$ cat config.mk
export PLATFORM = ihp-sg13g2
export DESIGN_NAME = departure_interlock
export DESIGN_NICKNAME = d
export VERILOG_FILES = /design/src/rtl/departure_interlock.sv
export SDC_FILE = /design/constraint.sdc
export NUM_CORES = 1
export LEC_CHECK = 0
export BUFFER_PORTS_ARGS = -buffer_cell sg13g2_buf_2
export CORE_AREA = 20 20 83 86
export CTS_CLUSTER_SIZE = 5
export DETAILED_ROUTE_END_ITERATION = 10
export DIE_AREA = 0 0 103 106
export GPL_TIMING_DRIVEN = 0
export PLACE_DENSITY = 0.45
export SLEW_MARGIN = 25
export SYNTH_ARGS = -nofsm -noshare
export SYNTH_HDL_FRONTEND = slang
export SYNTH_SLANG_ARGS = --single-unit
$ cat constraint.sdc
create_clock -name clk -period 2 [get_ports clk]
set_input_delay 0.1 -clock clk [delete_from_list [all_inputs] [get_ports clk]]
set_output_delay 0.1 -clock clk [all_outputs]
set_load 0.01 [all_outputs]
$ cat src/rtl/departure_interlock.sv
// Departure-direction airlock sequencer: cabin -> inner door -> depressurize -> outer door.
// Moore FSM with a shared pump countdown and a registered completion pulse.
module departure_interlock #(
    parameter int PUMP_CYCLES    = 8,
    parameter int REPRESS_CYCLES = 8,
    parameter int CNT_W          = 4
) (
    input  logic             clk,
    input  logic             reset,
    input  logic             depart_req,
    input  logic             inner_cmd,
    input  logic             outer_cmd,
    input  logic             abort,
    output logic             inner_open,
    output logic             outer_open,
    output logic             pressurized,
    output logic             pump_active,
    output logic [CNT_W-1:0] countdown,
    output logic             wait_var,
    output logic             finished_var
);

    typedef enum logic [2:0] {
        IDLE,
        INNER_OPEN,
        DEPRESS,
        VACUUM,
        OUTER_OPEN,
        REPRESS
    } state_t;

    localparam logic [CNT_W-1:0] PUMP_LOAD    = CNT_W'(PUMP_CYCLES);
    localparam logic [CNT_W-1:0] REPRESS_LOAD = CNT_W'(REPRESS_CYCLES);
    localparam logic [CNT_W-1:0] CNT_ONE      = CNT_W'(1);

    state_t           state, state_next;
    logic [CNT_W-1:0] count, count_next;
    logic             finished, finished_next;

    always_ff @(posedge clk) begin
        if (reset) begin
            state    <= IDLE;
            count    <= '0;
            finished <= 1'b0;
        end else begin
            state    <= state_next;
            count    <= count_next;
            finished <= finished_next;
        end
    end

    // count_next defaults to zero so the countdown reads 0 outside the pump states.
    always_comb begin
        state_next    = state;
        count_next    = '0;
        finished_next = 1'b0;
        case (state)
            IDLE: begin
                if (depart_req && inner_cmd) state_next = INNER_OPEN;
            end
            INNER_OPEN: begin
                if (!inner_cmd) begin
                    state_next = DEPRESS;
                    count_next = PUMP_LOAD;
                end
            end
            DEPRESS: begin
                // abort takes priority over the pump finishing in the same cycle
                if (abort) begin
                    state_next = REPRESS;
                    count_next = REPRESS_LOAD;
                end else if (count == CNT_ONE) begin
                    state_next = VACUUM;
                end else begin
                    count_next = count - CNT_ONE;
                end
            end
            VACUUM: begin
                if (outer_cmd) state_next = OUTER_OPEN;
            end
            OUTER_OPEN: begin
                if (!outer_cmd) begin
                    state_next = REPRESS;
                    count_next = REPRESS_LOAD;
                end
            end
            REPRESS: begin
                if (count == CNT_ONE) begin
                    state_next    = IDLE;
                    finished_next = 1'b1;
                end else begin
                    count_next = count - CNT_ONE;
                end
            end
            default: state_next = IDLE;
        endcase
    end

    always_comb begin
        inner_open  = 1'b0;
        outer_open  = 1'b0;
        pressurized = 1'b0;
        pump_active = 1'b0;
        case (state)
            IDLE:       pressurized = 1'b1;
            INNER_OPEN: begin
                inner_open  = 1'b1;
                pressurized = 1'b1;
            end
            DEPRESS:    pump_active = 1'b1;
            VACUUM:     pressurized = 1'b0;
            OUTER_OPEN: outer_open  = 1'b1;
            REPRESS:    pump_active = 1'b1;
            default:    pressurized = 1'b1;
        endcase
    end

    assign countdown    = count;
    assign wait_var     = pump_active;
    assign finished_var = finished;

endmodule
==> results.md, run 1 <==
- Port-buffer cells: 15
- Post-CTS Setup Repair Bufs: 0
- Register-to-Register Setup Slack: 0.78 ns
- Clock input transition at the sequential cells of the worst setup and hold paths: 0.05 ns
- CTS sink cnt: 8
- Kind of critical path: reg -> reg
- CTS Buf Count: 3
- CTS resizes: 0
- Sum of negative setup slack: 0 ns
- Slew headroom: 90.96%
- Initial Utilization: 23.99%
- Fraction of the yosys area taken by sequential cells: 43.29%
- Result of the run: finished, final reports clean
- Routed wire length: 1862 um
- Metal4 wire length: 0 um
- Worst clock skew on the final layout: 0.0001101 ns
- Power density over the cells: 444.7 nW/um^2
- Buffer type at the clock tree root: buf_2
- HPWL after DPL: 1518 um
- Tmin final: 1.219 ns
- Number of register bits inferred by synthesis: 8
- Synth top area cells: dfrbpq_1 43%, nor2_1 8.8%, a21oi_1 7.0%
- Number of antenna-violating nets in the routed design: 0
- Smallest hold slack: 0.1069 ns
- Number of distinct standard cells referenced by the synthesized netlist: 22
- Clock latency at the later pin of the worst-skew pair: 0.15 ns
- LEAKAGE: 169.0 nW
- Most frequent cell after synthesis: nor2_1
- Pins over their fanout limit: 0
- Final Non-Filler Cells: 89
- Total congestion overflow: 0
- Horizontal die dimension: 103 um
- Maximum number of pins on one net before global-route repair: 9
- Layout fillers: 260
- Worst min-delay path category: in -> reg
- Worst setup path startpoint: state[0]$_SDFFE_PP0P_
- Synth Instances: 63
- Wire length of the first global-routing pass: 2865 um
- Share of synthesized cell area in and, or, nand and nor gates: 29.46%
- RSZ-0062 raised after global routing: false
- Fraction of synthesized area in multiplexers: 0%
- Worst hold path stage count: 2
- Clock tree from TritonCTS: built
- Net count of the finished layout: 97
- ANT cells: 0
- Ys Warns: 1
- Post-synthesis share of cell area spent on xor and xnor gates: 4.810%
- Hold Path Sink: state[0]$_SDFFE_PP0P_
- Arrival time of data at the critical path endpoint: 1.26 ns
- DRC: 0
- Hold path startpoint: reset
- Slew at the pin closest to its max-slew limit: 0.2266 ns
- Final setup viols: 0
- Average wire per cell in the routed design: 20.92 um
- Number of placed cells counting well taps: 86
- Iteration-0 DRC count of the detailed router: 20
- Critical-path maximum fanout: 8
- Per-instance average area after synthesis: 14.37 sq um
- Origin of the critical flop-to-flop path: state[0]$_SDFFE_PP0P_
- CP endpoint kind: register
- Most numerous cell types in the synthesized netlist: 11 x nor2_1, 8 x dfrbpq_1, 7 x a21oi_1
- Cell type contributing the most total cell area after synthesis: dfrbpq_1
- Hold Vio Cnt, Final: 0
- Overall die height: 106 um
- Post-Syn Area: 905.4 sq um
- Area fraction in compound gates after synthesis: 17.23%
- Layout cell share with drive strength beyond 1: 21.35%
- Top layer used by detailed routing: Metal3
- Global-route usage over all layers: 2.543%
- Share of the cycle needed by the critical path after routing: 60.94%
- Buffer levels on the longest clock path: 2
- Full die area: 10920 sq um
- Worst R2R Path Depth: 6
- Total power after layout: 0.5010 mW
- Max IR drop VDD: 2084 uV
- Avg Vias per Cell: 5.169
- Global placer's final weighted congestion: 0.4922
- Core area: 3774 sq um
- Kind of start point of the critical path: register
- Main combinational cell family by area after synthesis: simple AND/OR/NAND/NOR gates
- Via count of the first global-routing pass: 471
- Total number of vias: 460
- Antenna violations before repair: 0
- Total routed wire length on the Metal2 layer: 1028 um
- Crit path required time: 2.04 ns
- H-tree level count: 1
- Synth-to-Final Area Change: 24.45%
- Count of final max-slew check failures: 0
- Max-Cap Viols: 0
- Most instantiated flip-flop cell in the synthesis netlist: dfrbpq_1
- Fraction of synthesized cell area taken by the top area cell type: 43.29%
- Number of top-level pins: 16
- Amount of wire on Metal3 after detailed routing: 833 um
- Number of optimization iterations in the first detailed-route pass: 3
- Final core area utilization: 29.86%
- Number of hold buffers added after cts: 0
- Number of placement rows: 16
- TAP cells: 0
- Maximum frequency from static timing analysis: 820.4 MHz
- Worst R2R End: state[2]$_SDFFE_PP0P_
state kept, by name (all words and copies together) (netlist names):
register,count
state,3
finished_var,1
countdown,4
cell families (layout without fill, tap and decap cells):
family / count (synthesis) / in the layout
compound gates: 15 / 15
buf+inv: 6 / 25
xor+xnor: 3 / 3
flops: 8 / 8
other cells: 1 / 8
simple gates: 30 / 30
routing by layer:
| metal | global-route usage, % | vias to the layer above |
|---|---|---|
| Metal5 | 0 | - |
| Metal4 | 0 | 0 |
| Metal3 | 4.246 | 0 |
| Metal2 | 6.207 | 194 |
| Metal1 | - | 266 |
final cells by class:
class,count,area (sq um),share of cell area (%)
multi-input cells,48,466.3,41.38
clock buffers,3,27.22,2.415
repair buffers,16,143.3,12.72
tie cells,8,58.06,5.153
flip-flops and latches,8,391.9,34.78
inverters,5,32.66,2.899
plain buffers,1,7.258,0.6441
power breakdown:
part	switching, mW	internal (mW)
Combinational	0.0896	0.0768
Sequential	0.0192	0.252
Clock	0.0338	0.0296
critical path: stages (launching register included):
cell      delay (ns)
dfrbpq_1        0.19
buf_1           0.18
inv_4           0.06
or4_1           0.23
a22oi_1         0.17
and4_1          0.20
a21o_1          0.07
cell usage in the layout, fill, tap and decap left out, drive strengths merged, types with 3 or more instances in the layout:
cell type,n
nand2b,4
inv,5
nor2b,3
dfrbpq,8
nor2,11
a21o,3
buf,20
a21oi,7
tiehi,8
nor3,4
how the worst max path moves through the flow:
| stage | endpoint | slack, ns | depth (start not counted) |
|---|---|---|---|
| after floorplan | state[2]$_SDFFE_PP0P_ | 0.99 | 5 |
| after global placement | state[2]$_SDFFE_PP0P_ | 0.85 | 5 |
| after detailed placement | state[2]$_SDFFE_PP0P_ | 0.82 | 6 |
| after CTS | state[2]$_SDFFE_PP0P_ | 0.79 | 6 |
| after global routing | state[2]$_SDFFE_PP0P_ | 0.67 | 6 |
| final | state[2]$_SDFFE_PP0P_ | 0.78 | 6 |
per-stage QoR:
step / cell area (sq um) / setup WS [ns]
after global routing: 1127 / 0.6653
after detailed placement: 1100 / 0.8166
final: 1127 / 0.7811
after global placement: 1092 / 0.8527
after CTS: 1127 / 0.7908
after floorplan: 956.2 / 0.9950
Note: power is estimated with default switching activity, not from simulation.
==> inputs of run 2 (changes only) <==
--- a/config.mk
+++ b/config.mk
@@ -11,7 +11,7 @@
 export DETAILED_ROUTE_END_ITERATION = 10
 export DIE_AREA = 0 0 103 106
 export GPL_TIMING_DRIVEN = 0
-export PLACE_DENSITY = 0.45
+export PLACE_DENSITY = 0.47
 export SLEW_MARGIN = 25
 export SYNTH_ARGS = -nofsm -noshare
 export SYNTH_HDL_FRONTEND = slang
==> constraint.sdc (replaced) <==
create_clock -name clk -period 1 [get_ports clk]
set_input_delay 0.05 -clock clk [delete_from_list [all_inputs] [get_ports clk]]
set_output_delay 0.05 -clock clk [all_outputs]
set_load 0.01 [all_outputs]
==> run 2 against run 1 <==
The run now ends with negative setup slack unresolved. Critical endpoint is now state[1]$_SDFFE_PP0P_. Sequential power is 100% higher. Non-clock buffer count is 16 higher. Combinational power grew to 2.7 times the previous value. Clock power is 120% higher. Fmax is 19% higher. Via count is 15% higher.
==> results.md, run 2 (synthesis gave the netlist of run 1 again) <==
- Result of the run: finished with violations (was finished, final reports clean)
- Failing checks: negative setup slack
- Core area: 3774 sq um (unchanged)
- Slew headroom: 93.76% (was 90.96%)
- Worst R2R Path Depth: 7 (was 6)
- Overall die height: 106 um (unchanged)
- Tmin final: 1.026 ns (was 1.219 ns)
- Clock input transition at the sequential cells of the worst setup and hold paths: 0.05 ns (about the same)
- Count of final max-slew check failures: 0 (unchanged)
- Global placer's final weighted congestion: 0.4973 (was 0.4922)
- Maximum frequency from static timing analysis: 974.5 MHz (was 820.4 MHz)
- CTS Buf Count: 3 (unchanged)
- Buffer type at the clock tree root: buf_2 (unchanged)
- Global-route usage over all layers: 2.514% (was 2.543%)
- Via count of the first global-routing pass: 503 (was 471)
- HPWL after DPL: 1450 um (was 1518 um)
- Register-to-Register Setup Slack: -0.03 ns (was 0.78 ns)
- Kind of start point of the critical path: register (unchanged)
- Most frequent cells in the layout: 20 x buf_2, 16 x buf_1, 11 x nor2_1 (was 18 x buf_2, 11 x nor2_1, 8 x dfrbpq_1, 8 x tiehi, 7 x a21oi_1)
- Number of top-level pins: 16 (unchanged)
- Port-buffer cells: 15 (unchanged)
- Worst clock skew on the final layout: 0.003538 ns (was 0.0001101 ns)
- Total number of vias: 531 (was 460)
- Average wire per cell in the routed design: 19.26 um (was 20.92 um)
- RSZ-0062 raised after global routing: true (was false)
- Worst min-delay path category: in -> reg (unchanged)
- Wire length of the first global-routing pass: 2966 um (was 2865 um)
- Final standard cell area without fillers: 1314 sq um (was 1127 sq um)
- Antenna violations before repair: 0 (unchanged)
- Total congestion overflow: 0 (unchanged)
- Critical-path maximum fanout: 6 (was 8)
- Max IR drop VDD: 5971 uV (was 2084 uV)
- Number of placed cells counting well taps: 86 (unchanged)
- Pins over their fanout limit: 0 (unchanged)
- Buffer levels on the longest clock path: 2 (unchanged)
- TAP cells: 0 (unchanged)
- Clock tree from TritonCTS: built (unchanged)
- LEAKAGE: 157.2 nW (was 169.0 nW)
- Net count of the finished layout: 113 (was 97)
- Layout cell share with drive strength beyond 1: 30.19% (was 21.35%)
- Routed wire length: 2042 um (was 1862 um)
- Final worst setup slack: -0.02614 ns (was 0.7811 ns)
- Sum of negative setup slack: -0.04299 ns (was 0 ns)
- Iteration-0 DRC count of the detailed router: 33 (was 20)
- Crit path required time: 1.04 ns (was 2.04 ns)
- ANT cells: 0 (unchanged)
- CTS sink cnt: 8 (unchanged)
- Slew at the pin closest to its max-slew limit: 0.1565 ns (was 0.2266 ns)
- Initial Utilization: 23.99% (unchanged)
- Max FFs per register: 4 (unchanged)
- Arrival time of data at the critical path endpoint: 1.06 ns (was 1.26 ns)
- Horizontal die dimension: 103 um (unchanged)
- Maximum number of pins on one net before global-route repair: 9 (unchanged)
- Synth-to-Final Area Change: 45.09% (was 24.45%)
- Final Non-Filler Cells: 106 (was 89)
- Final setup viols: 2 (was 0)
- Instance area after placement: 1101 sq um (was 1100 sq um)
- Hold Vio Cnt, Final: 0 (unchanged)
- Share of the cycle needed by the critical path after routing: 102.6% (was 60.94%)
- Max-Cap Viols: 0 (unchanged)
- Avg Vias per Cell: 5.009 (was 5.169)
- Full die area: 10920 sq um (unchanged)
- Number of antenna-violating nets in the routed design: 0 (unchanged)
- Number of optimization iterations in the first detailed-route pass: 4 (was 3)
- Worst hold path stage count: 2 (unchanged)
- Most frequent standard cell in the layout excluding fill and tap cells: buf_2 (unchanged)
- Clock latency at the later pin of the worst-skew pair: 0.15 ns (about the same)
- H-tree level count: 1 (unchanged)
- DRC: 0 (unchanged)
- Number of placement rows: 16 (unchanged)
- Kind of critical path: reg -> reg (unchanged)
- CP endpoint kind: register (unchanged)
- Power density over the cells: 866.2 nW/um^2 (was 444.7 nW/um^2)
run 2: stage by stage:
step	utilization, %	hold WS (ns)	power [mW]	worst slack, ns
floorplan	-	0.1027	0.7641	0.01708
global placement	28.99	0.2219	0.8815	-0.1208
detailed placement	29.18	0.2195	0.8833	-0.1834
CTS	32.84	0.05539	1.096	0.0001437
global route	34.81	0.06003	1.212	-0.07525
finish	34.81	0.05925	1.138	-0.02614
run 2: worst paths after layout:
path | to | from
setup reg to reg | state[1]$_SDFFE_PP0P_ | state[0]$_SDFFE_PP0P_
setup / recovery | state[1]$_SDFFE_PP0P_ | state[0]$_SDFFE_PP0P_
hold / removal | state[1]$_SDFFE_PP0P_ | reset
hold reg to reg | state[0]$_SDFFE_PP0P_ | state[0]$_SDFFE_PP0P_
run 2: critical path, cell delays in order, from the launching register on:
cell      delay (ns)
dfrbpq_2        0.20
buf_8           0.08
inv_8           0.02
or4_1           0.21
a22oi_1         0.11
buf_2           0.12
a21o_1          0.11
a21oi_2         0.06
run 2: layout make-up:
cell class	instances	area, sq um
fill	262	2460
multi-input combinational	48	493.5
sequential	8	401.0
timing repair buffer	33	286.7
tie	8	58.06
inverter	5	39.92
clock buffer	4	34.47
run 2: what timing repair did:
item / CTS / global route
pin swaps: 4 / 7
gates resized for setup: 9 / 4
hold endpoints to repair: 0 / 0
setup buffers: 9 / 8
hold buffers: 0 / 0
endpoints found under the setup margin: 7 / 4
run 2: metal layers:
metal	part of all wire, %	GRT usage (%)	vias up	wire [um]
Metal1	-	-	298	-
Metal4	0.78	0	0	16
Metal3	34	3.226	8	703
Metal2	65	7.494	225	1322
Metal5	0	0	-	0
run 2: where the power goes:
group	internal [mW]	total, mW	switching (mW)
logic	0.232	0.452	0.220
registers	0.511	0.549	0.0379
clock network	0.0704	0.138	0.0670
total	0.813	1.14	0.325
==> inputs of run 3 (changes only) <==
--- a/config.mk
+++ b/config.mk
@@ -5,13 +5,15 @@
 export SDC_FILE = /design/constraint.sdc
 export NUM_CORES = 1
 export LEC_CHECK = 0
+export ABC_AREA = 1
 export BUFFER_PORTS_ARGS = -buffer_cell sg13g2_buf_2
 export CORE_AREA = 20 20 83 86
+export CTS_BUF_LIST = sg13g2_buf_4
 export CTS_CLUSTER_SIZE = 5
 export DETAILED_ROUTE_END_ITERATION = 10
 export DIE_AREA = 0 0 103 106
 export GPL_TIMING_DRIVEN = 0
-export PLACE_DENSITY = 0.47
+export PLACE_DENSITY = 0.48
 export SLEW_MARGIN = 25
 export SYNTH_ARGS = -nofsm -noshare
 export SYNTH_HDL_FRONTEND = slang
==> constraint.sdc (replaced) <==
create_clock -name clk -period 1.1 [get_ports clk]
set_input_delay 0.055 -clock clk [delete_from_list [all_inputs] [get_ports clk]]
set_output_delay 0.055 -clock clk [all_outputs]
set_load 0.01 [all_outputs]
==> run 3 against run 2 <==
First-iteration DRC count decreased by 30%. Count of clock-buffer cells in the layout down 1. Global-route usage rose by 0.39 points. The flow now finishes without violations. Setup slack better by 0.19 ns. Synthesized cell count grew 30%. Area after synthesis is 12% higher. Core utilization shrank 1.6 points. Die area is the same.
==> results.md, run 3 <==
- Max FFs per register: 4 (unchanged)
- Worst hold path stage count: 2 (unchanged)
- Core area: 3774 sq um (unchanged)
- Number of optimization iterations in the first detailed-route pass: 2 (was 4)
- Cells traversed along the worst timing path: inv_4 -> nor2_2 -> nand2_2 -> nand2_1 -> buf_1 -> buf_2 (was buf_8 -> inv_8 -> or4_1 -> a22oi_1 -> buf_2 -> a21o_1 -> a21oi_2)
- Max IR drop VDD: 6834 uV (was 5971 uV)
- Main combinational cell family by area after synthesis: simple AND/OR/NAND/NOR gates (unchanged)
- Ys Warns: 1 (unchanged)
- Horizontal die dimension: 103 um (unchanged)
- Wire length of the first global-routing pass: 3369 um (was 2966 um)
- Sum of negative setup slack: 0 ns (was -0.04299 ns)
- Tmin final: 0.9373 ns
- Register-to-Register Setup Slack: 0.17 ns (was -0.03 ns)
- Pins over their fanout limit: 0 (unchanged)
- Overall die height: 106 um (unchanged)
- Maximum number of pins on one net before global-route repair: 8 (was 9)
- Critical-path maximum fanout: 5 (was 6)
- Synth top area cells: dfrbpq_1 39%, nand2_1 11%, nand3_1 8.0% (was dfrbpq_1 43%, nor2_1 8.8%, a21oi_1 7.0%)
- Clock tree from TritonCTS: built (unchanged)
- Largest incremental delay on the critical path: 0.26 ns (was 0.21 ns)
- Clock input transition at the sequential cells of the worst setup and hold paths: 0.04 ns (was 0.05 ns)
- Worst R2R End: state[2]$_SDFFE_PP0P_ (was state[1]$_SDFFE_PP0P_)
- Fraction of synthesized cell area taken by the top area cell type: 38.50% (was 43.29%)
- ANT cells: 0 (unchanged)
- Power density over the cells: 1168 nW/um^2 (was 866.2 nW/um^2)
- Number of register bits inferred by synthesis: 8 (unchanged)
- Slowest cell on crit path: dfrbpq_1 (was or4_1)
- Slew at the pin closest to its max-slew limit: 0.1521 ns (was 0.1565 ns)
- Final Non-Filler Cells: 107 (was 106)
- Synth Instances: 82 (was 63)
- Area fraction in compound gates after synthesis: 8.374% (was 17.23%)
- DRC: 0 (unchanged)
- Buffer levels on the longest clock path: 2 (unchanged)
- Via count of the first global-routing pass: 567 (was 503)
- Cell-internal power: 0.9167 mW (was 0.8128 mW)
- Per-instance average area after synthesis: 12.41 sq um (was 14.37 sq um)
- Total number of vias: 526 (was 531)
- Kind of critical path: reg -> out (was reg -> reg)
- Total congestion overflow: 0 (unchanged)
- Most frequent cells in the layout: 15 x nand2_1, 15 x buf_2, 12 x inv_1 (was 20 x buf_2, 16 x buf_1, 11 x nor2_1)
- Global placer's final weighted congestion: 0.4744 (was 0.4973)
- Switching power total: 0.5458 mW (was 0.3250 mW)
- Number of antenna-violating nets in the routed design: 0 (unchanged)
- H-tree level count: 1 (unchanged)
- Arrival time of data at the critical path endpoint: 0.88 ns (was 1.06 ns)
- Buffer type at the clock tree root: buf_4 (was buf_2)
- Number of placed cells counting well taps: 104 (was 86)
- HPWL after DPL: 1661 um (was 1450 um)
- Share of the cycle needed by the critical path after routing: 85.21%
- Max-Cap Viols: 0 (unchanged)
- Antenna violations before repair: 0 (unchanged)
- Routed wire length: 1964 um (was 2042 um)
- Post-CTS Setup Repair Bufs: 0 (was 9)
- Net count of the finished layout: 115 (was 113)
- Dominant delay contributor by cell family on the critical path: flip-flops (was compound AO/OA/AOI/OAI gates)
- Most instantiated flip-flop cell in the synthesis netlist: dfrbpq_1 (unchanged)
- Cell type contributing the most total cell area after synthesis: dfrbpq_1 (unchanged)
- CTS sink cnt: 8 (unchanged)
- Hold path startpoint: reset (unchanged)
- Worst min-delay path category: in -> reg (unchanged)
- Buf+Inv Stages, Crit Path: 3 (unchanged)
- Clock network power share: 11.3% (was 12.1%)
- Most numerous cell types in the synthesized netlist: 15 x nand2_1, 12 x inv_1, 9 x nand3_1, 8 x dfrbpq_1, 8 x nor2_1 (was 11 x nor2_1, 8 x dfrbpq_1, 7 x a21oi_1)
- Worst clock skew on the final layout: 0.003151 ns (was 0.003538 ns)
- Part of the power in registers: 40.5% (was 48.2%)
- Fraction of the yosys area taken by sequential cells: 38.50% (was 43.29%)
- Post-Syn Area: 1018 sq um (was 905.4 sq um)
- RSZ-0062 raised after global routing: false (was true)
- CTS Buf Count: 3 (unchanged)
- Worst R2R Path Depth: 8 (was 7)
- Most frequent cell after synthesis: nand2_1 (was nor2_1)
- Number of placement rows: 16 (unchanged)
- Post-synthesis share of cell area spent on xor and xnor gates: 1.426% (was 4.810%)
- Number of distinct standard cells referenced by the synthesized netlist: 18 (was 22)
- Layout cell share with drive strength beyond 1: 32.71% (was 30.19%)
- Global-route usage over all layers: 2.909% (was 2.514%)
- Full die area: 10920 sq um (unchanged)
- Slew headroom: 93.93% (was 93.76%)
- Kind of start point of the critical path: register (unchanged)
- Fraction of synthesized area in multiplexers: 0% (unchanged)
- CP endpoint kind: output port (was register)
- Hold Path Sink: finished_var$_SDFF_PP0_ (was state[1]$_SDFFE_PP0P_)
- Share of synthesized cell area in and, or, nand and nor gates: 41.71% (was 29.46%)
- Final setup viols: 0 (was 2)
- Crit path required time: 1.04 ns (about the same)
- Fraction of power consumed by combinational cells: 48.3% (was 39.7%)
- Hold Vio Cnt, Final: 0 (unchanged)
- Count of final max-slew check failures: 0 (unchanged)
- Synth-to-Final Area Change: 23.00% (was 45.09%)
- TAP cells: 0 (unchanged)
- Port-buffer cells: 15 (unchanged)
- Avg Vias per Cell: 4.916 (was 5.009)
- Average wire per cell in the routed design: 18.36 um (was 19.26 um)
- Sw Ratio: 37.32% (was 28.56%)
- Maximum frequency from static timing analysis: 1067 MHz
- Origin of the critical flop-to-flop path: state[0]$_SDFFE_PP0P_ (unchanged)
- Initial Utilization: 26.97% (was 23.99%)
- Result of the run: finished, final reports clean (was finished with violations)
- LEAKAGE: 160.8 nW (was 157.2 nW)
- Number of top-level pins: 16 (unchanged)
- Smallest hold slack: 0.03705 ns (was 0.05925 ns)
- Clock latency at the later pin of the worst-skew pair: 0.16 ns (was 0.15 ns)
- Iteration-0 DRC count of the detailed router: 23 (was 33)
-- run 3: changes by cell type after synthesis, sizes merged, moves of 3 or more --
cell / before / now
nand2: 0 / 21
inv: 5 / 14
nand3: 1 / 9
nand2b: 4 / 0
a21o: 3 / 0
nor3: 4 / 1
-- run 3: worst register-to-register path, delay by kind of cell (launching register included) --
| family | cells | stage delay, ns |
|---|---|---|
| DFF | 1 | 0.26 |
| buffers and inverters | 1 | 0.06 |
| and+or+nand+nor | 7 | 0.49 |
-- run 3: repair_timing --
action / CTS / global route
hold buffers: 0 / 0
resized for setup: 0 / 2
setup endpoints to repair: 0 / 3
hold endpoints to repair: 0 / 0
-- run 3: cells by family (layout without fill, tap and decap cells) --
logic type	Yosys count	in the layout
xor+xnor	1	1
simple gates	49	49
other cells	1	8
flops	8	8
compound gates	8	8
buf+inv	15	33
-- run 3: worst max-delay path by stage --
stage | start | end | slack (ns) | cells after the start
global route | state[2]$_SDFFE_PP0P_ | state[1]$_SDFFE_PP0P_ | 0.03 | 7
CTS | state[2]$_SDFFE_PP0P_ | state[2]$_SDFFE_PP0P_ | 0.12 | 7
detailed placement | state[2]$_SDFFE_PP0P_ | state[2]$_SDFFE_PP0P_ | 0.14 | 7
finish | state[0]$_SDFFE_PP0P_ | wait_var | 0.16 | 6
floorplan | state[1]$_SDFFE_PP0P_ | state[2]$_SDFFE_PP0P_ | 0.28 | 8
global placement | state[2]$_SDFFE_PP0P_ | state[2]$_SDFFE_PP0P_ | 0.14 | 7
-- run 3: metal layers --
metal	share of wire (%)	routed length (um)	track usage [%]
Metal4	0	0	0
Metal5	0	0	0
Metal2	55	1081	7.172
Metal3	45	883	4.806
-- run 3: final cells by class --
type,instances,area (sq um)
flip-flops and latches,8,395.5
repair buffers,15,136.1
inverters,14,87.09
fillers,260,2522
tie cells,8,58.06
clock buffers,3,43.55
multi-input cells,58,524.4
plain buffers,1,7.258
-- run 3: power groups by stage --
stage                     Sequential (mW)  Combinational [mW]  Clock [mW]
after floorplan                     0.571               0.515           0
after global placement              0.590               0.711           0
after detailed placement            0.590               0.712           0
after CTS                           0.585               0.713       0.170
after global routing                0.602               0.817       0.187
final                               0.592               0.706       0.165
-- run 3: metrics by stage --
| stage | power [mW] | utilization (%) | setup WS [ns] | cell area [sq um] |
|---|---|---|---|---|
| after global routing | 1.606 | 33.17 | 0.02809 | 1252 |
| after global placement | 1.300 | 31.92 | 0.1435 | 1205 |
| final | 1.463 | 33.17 | 0.1627 | 1252 |
| after CTS | 1.469 | 33.08 | 0.1230 | 1248 |
| after detailed placement | 1.302 | 31.92 | 0.1354 | 1205 |
| after floorplan | 1.086 | - | 0.2762 | 1069 |
